## config.mk

```make
export PLATFORM = ihp-sg13g2
export DESIGN_NAME = rv32_bus_arbiter
export DESIGN_NICKNAME = d
export VERILOG_FILES = /design/src/rtl/rv32_bus_arbiter.sv
export SDC_FILE = /design/constraint.sdc
export NUM_CORES = 1
export LEC_CHECK = 0
export BUFFER_PORTS_ARGS = -buffer_cell sg13g2_buf_2
export CORE_UTILIZATION = 36
export CTS_BUF_LIST = sg13g2_buf_8
export DETAILED_ROUTE_END_ITERATION = 8
export PLACE_DENSITY = 0.89
export SLEW_MARGIN = 20
export SYNTH_ARGS = -nofsm -noshare
export SYNTH_HDL_FRONTEND = slang
export SYNTH_SLANG_ARGS = --single-unit
```

## constraint.sdc

```tcl
create_clock -name clk -period 2.2 [get_ports clk]
set_input_delay 0.55 -clock clk [delete_from_list [all_inputs] [get_ports clk]]
set_output_delay 0.55 -clock clk [all_outputs]
set_load 0.1 [all_outputs]
```

## src/rtl/rv32_bus_arbiter.sv

```systemverilog
// Two-port bus arbiter: shares one memory bus between instruction fetch and the
// data port, data-first with a starvation guard, per-grant timeout and withdrawal.
module rv32_bus_arbiter #(
    parameter int TIMEOUT_CYCLES = 255,
    parameter int STARVE_LIMIT   = 4
) (
    input  logic        clk,
    input  logic        reset,

    input  logic        instr_read_in,
    input  logic [31:0] instr_address_in,
    output logic        instr_ready_out,
    output logic        instr_fault_out,
    output logic [31:0] instr_read_value_out,

    input  logic        data_read_in,
    input  logic        data_write_in,
    input  logic [3:0]  data_write_mask_in,
    input  logic [31:0] data_address_in,
    input  logic [31:0] data_write_value_in,
    output logic        data_ready_out,
    output logic        data_fault_out,
    output logic [31:0] data_read_value_out,

    output logic        bus_read_out,
    output logic        bus_write_out,
    output logic [3:0]  bus_write_mask_out,
    output logic [31:0] bus_address_out,
    output logic [31:0] bus_write_value_out,
    input  logic [31:0] bus_read_value_in,
    input  logic        bus_ready_in,
    input  logic        bus_fault_in
);

    localparam int WW = $clog2(TIMEOUT_CYCLES);
    localparam int SW = $clog2(STARVE_LIMIT + 1);

    typedef enum logic [1:0] {IDLE, INSTR, DATA} state_t;

    state_t        state;
    state_t        sel;
    logic [WW-1:0] wait_cnt;
    logic [SW-1:0] starve_cnt;

    logic data_req;
    logic granted_req;
    logic withdraw;
    logic done;
    logic timeout;
    logic complete;
    logic active;
    logic arb;

    assign data_req = data_read_in | data_write_in;

    always_comb begin
        granted_req = 1'b0;
        case (state)
            INSTR:   granted_req = instr_read_in;
            DATA:    granted_req = data_req;
            default: granted_req = 1'b0;
        endcase
    end

    assign withdraw = (state != IDLE) && !granted_req;
    assign done     = (state != IDLE) && granted_req && bus_ready_in;
    assign timeout  = (state != IDLE) && granted_req && !bus_ready_in &&
                      (wait_cnt == WW'(TIMEOUT_CYCLES - 1));
    assign complete = done | timeout;
    assign active   = (state != IDLE) && granted_req && !timeout;
    assign arb      = (state == IDLE) || complete;

    // Data wins unless instr has been passed over STARVE_LIMIT times in a row.
    always_comb begin
        sel = IDLE;
        if (data_req && (!instr_read_in || starve_cnt < SW'(STARVE_LIMIT)))
            sel = DATA;
        else if (instr_read_in)
            sel = INSTR;
    end

    always_ff @(posedge clk) begin
        if (!reset) begin
            state      <= IDLE;
            wait_cnt   <= '0;
            starve_cnt <= '0;
        end else begin
            if (arb)
                state <= sel;
            else if (withdraw)
                state <= IDLE;

            if (arb || withdraw)
                wait_cnt <= '0;
            else
                wait_cnt <= wait_cnt + 1'b1;

            if (!instr_read_in || (arb && sel == INSTR))
                starve_cnt <= '0;
            else if (arb && sel == DATA && starve_cnt < SW'(STARVE_LIMIT))
                starve_cnt <= starve_cnt + 1'b1;
        end
    end

    always_comb begin
        bus_read_out         = 1'b0;
        bus_write_out        = 1'b0;
        bus_write_mask_out   = 4'b0;
        bus_address_out      = 32'b0;
        bus_write_value_out  = 32'b0;
        instr_ready_out      = 1'b0;
        instr_fault_out      = 1'b0;
        instr_read_value_out = 32'b0;
        data_ready_out       = 1'b0;
        data_fault_out       = 1'b0;
        data_read_value_out  = 32'b0;

        if (active && state == INSTR) begin
            bus_read_out    = 1'b1;
            bus_address_out = instr_address_in;
        end
        if (active && state == DATA) begin
            bus_read_out        = data_read_in;
            bus_write_out       = data_write_in;
            bus_write_mask_out  = data_write_in ? data_write_mask_in : 4'b0;
            bus_address_out     = data_address_in;
            bus_write_value_out = data_write_value_in;
        end

        // A timeout completes as a fault with no read data.
        if (complete && state == INSTR) begin
            instr_ready_out      = 1'b1;
            instr_fault_out      = done ? bus_fault_in : 1'b1;
            instr_read_value_out = done ? bus_read_value_in : 32'b0;
        end
        if (complete && state == DATA) begin
            data_ready_out      = 1'b1;
            data_fault_out      = done ? bus_fault_in : 1'b1;
            data_read_value_out = done ? bus_read_value_in : 32'b0;
        end
    end

endmodule
```

==> impl_metrics.tcl, run 1 <==
set metrics [dict create \
    dieHeight_um 126 \
    portBuffers 276 \
    gp_congestion 0.588 \
    yosysTopAreaCellShare_pct 31.0 \
    synthCells 275 \
    yosysTopAreaCell "and2_1" \
    stop_error "[ERROR DPL-0038] Utilization greater than 100%, impossible to legalize" \
    synth_area_leaders "and2_1 (31%), dfrbpq_1 (21%), a22oi_1 (12%)" \
    syn-cell-area_um2 2990 \
    ys_types 27 \
    ios 277 \
    syn_area_per_cell_um2 10.9 \
    status "stopped before the end" \
    synth-seq-cells 13 \
    start_util_pct 37.9 \
    stop_stage "detailed placement" \
    die_x_um 126 \
    synth_ff_type "dfrbpq_1" \
    rows 23 \
    yosysWarningCount 1 \
    seq_area_frac_synth_pct 21.3 \
]
## per-stage QoR
stage                   hold slack (ps)  cells  TNS, ps  area [um2]  setup slack [ps]
after floorplan                     266    287     -386        3080             -90.4
after global placement              278    579        0        9160               100
## cell usage after synthesis, drive strengths merged, types with 3 or more instances
master / n
a22oi: 34
nand4: 4
o21ai: 3
or2: 3
nand2: 9
nand2b: 5
nor2: 17
xor2: 4
inv: 35
dfrbpq: 13
nand3: 5
buf: 18
a21oi: 5
xnor2: 3
and2: 102
nor2b: 4
## cell families after synthesis
group / synth area share [%]
and+or+nand+nor: 46.5
AOI/OAI and AO/OA: 16.2
buffers and inverters: 11.8
xor gates and xnor gates: 3.40
DFF: 21.3
muxes: 0.607
other: 0.243
==> inputs of run 2 (changes only) <==
--- a/config.mk
+++ b/config.mk
@@ -6,10 +6,9 @@
 export NUM_CORES = 1
 export LEC_CHECK = 0
 export BUFFER_PORTS_ARGS = -buffer_cell sg13g2_buf_2
-export CORE_UTILIZATION = 36
-export CTS_BUF_LIST = sg13g2_buf_8
+export CORE_UTILIZATION = 30
 export DETAILED_ROUTE_END_ITERATION = 8
-export PLACE_DENSITY = 0.89
+export PLACE_DENSITY_LB_ADDON = 0.15
 export SLEW_MARGIN = 20
 export SYNTH_ARGS = -nofsm -noshare
 export SYNTH_HDL_FRONTEND = slang
==> impl_metrics.tcl, run 2 <==
set metrics [dict create \
    cts_sinks 13 \
    worst_slew_pin_slew_ps 467 \
    drc 0 \
    antenna_left 0 \
    drv_fanout 0 \
    crit_start "bus_ready_in" \
    path_buf_inv 6 \
    post-route-period-util_pct 98.2 \
    syn-cell-area_um2 2990 \
    drtPass1Iterations 4 \
    min_path_type "reg2reg" \
    fin_cells 580 \
    cp_data_arrival_time_ps 1610 \
    ys_types 27 \
    synth_ff_type "dfrbpq_1" \
    grt_setup_unrepaired "yes" \
    yosysTopAreaCellShare_pct 31.0 \
    dp_slack_ps -17.2 \
    seq_area_frac_synth_pct 21.3 \
    leakage_nw 233 \
    h-tree-depth 1 \
    ir_drop_mv 2.40 \
    crit_cells 9 \
    clock-root-buffer "buf_4" \
    clockBufferDepth 2 \
    setup_viol 0 \
    gp_congestion 0.603 \
    drive_gt1_share_pct 53.8 \
    wl_metal2_um 10700 \
    crit_chain "buf_2, nor4_2, nor3_1, buf_8, buf_8, buf_2, a22oi_1, inv_2, buf_16" \
    grt_max_degree 9 \
    taps 0 \
    die_area_um2 18200 \
    core-area_um2 9770 \
    die_x_um 135 \
    syn_area_per_cell_um2 10.9 \
    endpoint "bus_address_out[6]" \
    yosysWarningCount 1 \
    portBuffers 276 \
    end_kind "output pin" \
    slowest_delay_ps 190 \
    clock_latency_ps 180 \
    critPathMaxFanout 8 \
    finalHoldViolCount 0 \
    track_usage_pct 16.1 \
    slew_viol_final 0 \
    fin_tns_setup_ps 0 \
    rrSetupSlack_ps 800 \
    dr_wl_metal3_um 10000 \
    wl_metal4_um 1620 \
    ctsHoldBuffers 0 \
    worstPathRequired_ps 1650 \
    synth_common_cells "and2_1 (102), inv_1 (35), a22oi_1 (34)" \
    min_period_ps 2160 \
    grt_pass1_vias 3057 \
    layout.nets 720 \
    ios 277 \
    vias_per_cell 5.70 \
    layout_common_cells "buf_2 (202), and2_1 (101), buf_16 (85), a22oi_1 (34), inv_1 (28)" \
    synthCells 275 \
    synth_area_leaders "and2_1 (31%), dfrbpq_1 (21%), a22oi_1 (12%)" \
    finClkSkew_ps 4.68 \
    rows 26 \
    antenna_cells 0 \
    clk_pin_slew_ps 50 \
    finalWorstSetupSlack_ps 40.7 \
    layout_commonest_cell "buf_2" \
    top_register "wait_cnt" \
    reg.largest.list "wait_cnt (8), starve_cnt (3), state (2)" \
    highest_layer "Metal5" \
    critPathLaunchType "input pin" \
    relSlewSlack_pct 81.4 \
    grt_first_pass_wirelength_um 29800 \
    max_cap_viol_count 0 \
    syn2layout_area_growth_pct 200 \
    p_per_area_nw_per_um2 147 \
    via_count 3305 \
    yosysMostFrequentCell "and2_1" \
    status "completed" \
    fmax_mhz 463 \
    grt.overflow.total 0 \
    synth-seq-cells 13 \
    path_class "in2out" \
    dieHeight_um 135 \
    crit_slowest_cell "nor4_2" \
    cp_top_family "buffers and inverters" \
    dp.cells 574 \
    wl_um 22400 \
    antenna_found_initial 0 \
    cts_tree "done" \
    timing.hold.ws_ps 318 \
    rr_worst_depth 4 \
    cts_inserted_buffers 3 \
    timing.rr.end "wait_cnt[1]$_SDFF_PP0_" \
    yosysTopAreaCell "and2_1" \
    drt-initial-drc-count 306 \
    largest_reg_flops 8 \
    start_util_pct 30.6 \
    hpwl_um 20500 \
    reg2reg_from "state[1]$_SDFFE_PN0P_" \
    wire_per_inst_um 38.6 \
]
==> run 2: kinds of logic after synthesis <==
group | count (synthesis) | share of synthesized area, %
AOI/OAI and AO/OA | 45 | 16.2
xor gates and xnor gates | 7 | 3.40
muxes | 1 | 0.607
buffers and inverters | 53 | 11.8
DFF | 13 | 21.3
other | 1 | 0.243
and+or+nand+nor | 155 | 46.5
==> run 2: layer usage <==
| metal | vias to the layer above | track usage [%] |
|---|---|---|
| Metal2 | 1600 | 40.3 |
| Metal1 | 1491 | - |
| Metal5 | - | 0 |
| Metal3 | 212 | 24.3 |
| Metal4 | 2 | 1.77 |
==> run 2: worst register-to-register path: stages (launching register included) <==
cell	delay (ps)
dfrbpq_1	250
nand2b_1	150
o21ai_1	230
nand4_1	470
nor2_1	150
==> run 2: worst min-delay path by stage <==
stage	start	endpoint	slack, ps	cells after the start
after global placement	wait_cnt[0]$_SDFF_PP0_	wait_cnt[0]$_SDFF_PP0_	280	1
final	wait_cnt[0]$_SDFF_PP0_	wait_cnt[0]$_SDFF_PP0_	320	1
after floorplan	wait_cnt[0]$_SDFF_PP0_	wait_cnt[0]$_SDFF_PP0_	270	1
after detailed placement	wait_cnt[0]$_SDFF_PP0_	wait_cnt[0]$_SDFF_PP0_	300	1
after CTS	wait_cnt[0]$_SDFF_PP0_	wait_cnt[0]$_SDFF_PP0_	330	1
after global routing	wait_cnt[0]$_SDFF_PP0_	wait_cnt[0]$_SDFF_PP0_	340	1
==> run 2: layout make-up <==
cell class	count	area, um2
timing repair buffer	307	5970
multi-input combinational	208	2000
fill	218	809
sequential	13	639
inverter	35	205
tie	13	94.3
clock buffer	3	43.5
clock inverter	1	5.44
==> run 2: stage by stage <==
step / instance area, um2 / utilization (%) / power [mW]
2_1_floorplan: 3080 / - / 0.740
3_3_place_gp: 8860 / 90.7 / 1.19
3_5_place_dp: 8860 / 90.7 / 1.21
4_1_cts: 8920 / 91.3 / 1.31
5_1_grt: 8960 / 91.7 / 1.35
6_report: 8960 / 91.7 / 1.32
==> run 2: repair_timing <==
action / 4_1_cts / 5_1_grt
resized for setup: 2 / 13
setup buffers: 1 / 1
pin swaps: 2 / 2
endpoints found under the setup margin: 8 / 35
==> run 2: where the power goes <==
group / internal, mW / switching, mW
Sequential: 0.325 / 0.00405
Clock: 0.0517 / 0.0500
Combinational: 0.386 / 0.499
No activity file was read; power rests on OpenSTA's default activity.
==> inputs of run 3 (changes only) <==
--- a/config.mk
+++ b/config.mk
@@ -5,7 +5,8 @@
 export SDC_FILE = /design/constraint.sdc
 export NUM_CORES = 1
 export LEC_CHECK = 0
-export BUFFER_PORTS_ARGS = -buffer_cell sg13g2_buf_2
+export BUFFER_PORTS_ARGS = -buffer_cell sg13g2_buf_1
+export CORE_MARGIN = 17
 export CORE_UTILIZATION = 30
 export DETAILED_ROUTE_END_ITERATION = 8
 export PLACE_DENSITY_LB_ADDON = 0.15
==> impl_metrics.tcl, run 3 (synthesized netlist as in run 2, its figures left out) <==
set metrics [dict create \
    largest_reg_flops 8 \
    cts_sinks 13 \
    grt_pass1_vias 2793 \
    start_util_pct 31.8 \
    finalWorstSetupSlack_ps 102 \
    rows 25 \
    crit_chain "buf_1, nor4_2, nor3_1, buf_2, buf_2, buf_1, and2_1, buf_8" \
    end_kind "output pin" \
    taps 0 \
    grt_setup_unrepaired "no" \
    grt_first_pass_wirelength_um 24900 \
    setup_viol 0 \
    path_class "in2out" \
    slew_viol_final 0 \
    rr_worst_depth 6 \
    portBuffers 276 \
    whs_path_depth 1 \
    cts_tree "done" \
    clockBufferDepth 2 \
    ir_drop_mv 1.60 \
    critPathLaunchType "input pin" \
    dp_slack_ps 50.9 \
    cts_inserted_buffers 3 \
    drtPass1Iterations 4 \
    worstPathRequired_ps 1650 \
    timing.rr.end "state[0]$_SDFFE_PN0P_" \
    drt-initial-drc-count 217 \
    reg.largest.list "wait_cnt (8), starve_cnt (3), state (2)" \
    fin_tns_setup_ps 0 \
    ios 277 \
    dr_wl_metal3_um 7960 \
    p_per_area_nw_per_um2 153 \
    clock_latency_ps 170 \
    timing.hold.ws_ps 295 \
    vias_per_cell 5.20 \
    leakage_nw 235 \
    min_period_ps 2100 \
    h-tree-depth 1 \
    slowest_delay_ps 160 \
    grt.overflow.total 0 \
    dieHeight_um 134 \
    ctsHoldBuffers 0 \
    antenna_cells 0 \
    max_cap_viol_count 0 \
    rrSetupSlack_ps 900 \
    crit_slowest_cell "buf_1" \
    layout.nets 720 \
    path_buf_inv 5 \
    highest_layer "Metal4" \
    top_register "wait_cnt" \
    gp_congestion 0.589 \
    wl_metal4_um 918 \
    via_count 3014 \
    finalHoldViolCount 0 \
    finClkSkew_ps 4.99 \
    syn2layout_area_growth_pct 150 \
    wl_um 18200 \
    wire_per_inst_um 31.4 \
    post-route-period-util_pct 95.4 \
    layout_commonest_cell "buf_1" \
    hpwl_um 17100 \
    antenna_left 0 \
    reg2reg_from "wait_cnt[2]$_SDFF_PP0_" \
    critPathMaxFanout 8 \
    grt_max_degree 9 \
    wl_metal2_um 9310 \
    cp_data_arrival_time_ps 1550 \
    drive_gt1_share_pct 26.2 \
    worst_slew_pin_slew_ps 407 \
    cp_top_family "buffers and inverters" \
    die_x_um 134 \
    min_to "wait_cnt[0]$_SDFF_PP0_" \
    min_from "wait_cnt[0]$_SDFF_PP0_" \
    die_area_um2 17900 \
    total_power_mw 1.15 \
    track_usage_pct 13.1 \
    relSlewSlack_pct 83.8 \
    antenna_found_initial 0 \
    clk_pin_slew_ps 50 \
    drv_fanout 0 \
    fmax_mhz 477 \
    core-area_um2 9390 \
    drc 0 \
    status "completed" \
    min_path_type "reg2reg" \
    layout_common_cells "buf_1 (161), buf_8 (138), and2_1 (102), inv_1 (36), a22oi_1 (34)" \
    clock-root-buffer "buf_4" \
]
## run 3: layout make-up
type	count	area, um2
Tie cell	13	94.3
Fill cell	378	1910
Clock buffer	3	43.5
Timing Repair Buffer	307	4510
Sequential cell	13	637
Multi-Input combinational cell	208	2000
Clock inverter	1	5.44
Inverter	35	191
## run 3: how the worst max path moves through the flow
stage | start | end | slack, ps | cells after the start
global placement | data_write_in | data_read_value_out[26] | 90 | 7
finish | bus_ready_in | bus_write_value_out[12] | 100 | 8
CTS | data_write_in | data_read_value_out[21] | 50 | 7
detailed placement | data_write_in | data_read_value_out[21] | 50 | 7
global route | instr_read_in | data_read_value_out[6] | 2 | 7
floorplan | data_write_in | bus_write_mask_out[0] | -90 | 5
## run 3: repair_timing
item                                    in CTS  in global routing
gates resized for setup                      0                  2
setup buffers                                0                  1
endpoints found under the setup margin       0                 17
## run 3: power by group
part / switching (mW) / total (mW) / internal, mW
logic: 0.458 / 0.717 / 0.259
registers: 0.00387 / 0.328 / 0.324
clock network: 0.0487 / 0.100 / 0.0516
total: 0.510 / 1.15 / 0.635
## run 3: per-layer routing
| metal | vias up | GRT usage (%) |
|---|---|---|
| Metal1 | 1488 | - |
| Metal2 | 1402 | 33.2 |
| Metal3 | 124 | 20.1 |
| Metal4 | 0 | 0.995 |
| Metal5 | - | 0 |
## run 3: metrics by stage
step	utilization (%)	area [um2]	std cells
3_3_place_gp	79.0	7420	575
4_1_cts	79.5	7470	579
6_report	79.6	7480	580
2_1_floorplan	-	3080	287
3_5_place_dp	79.0	7420	575
5_1_grt	79.6	7480	580
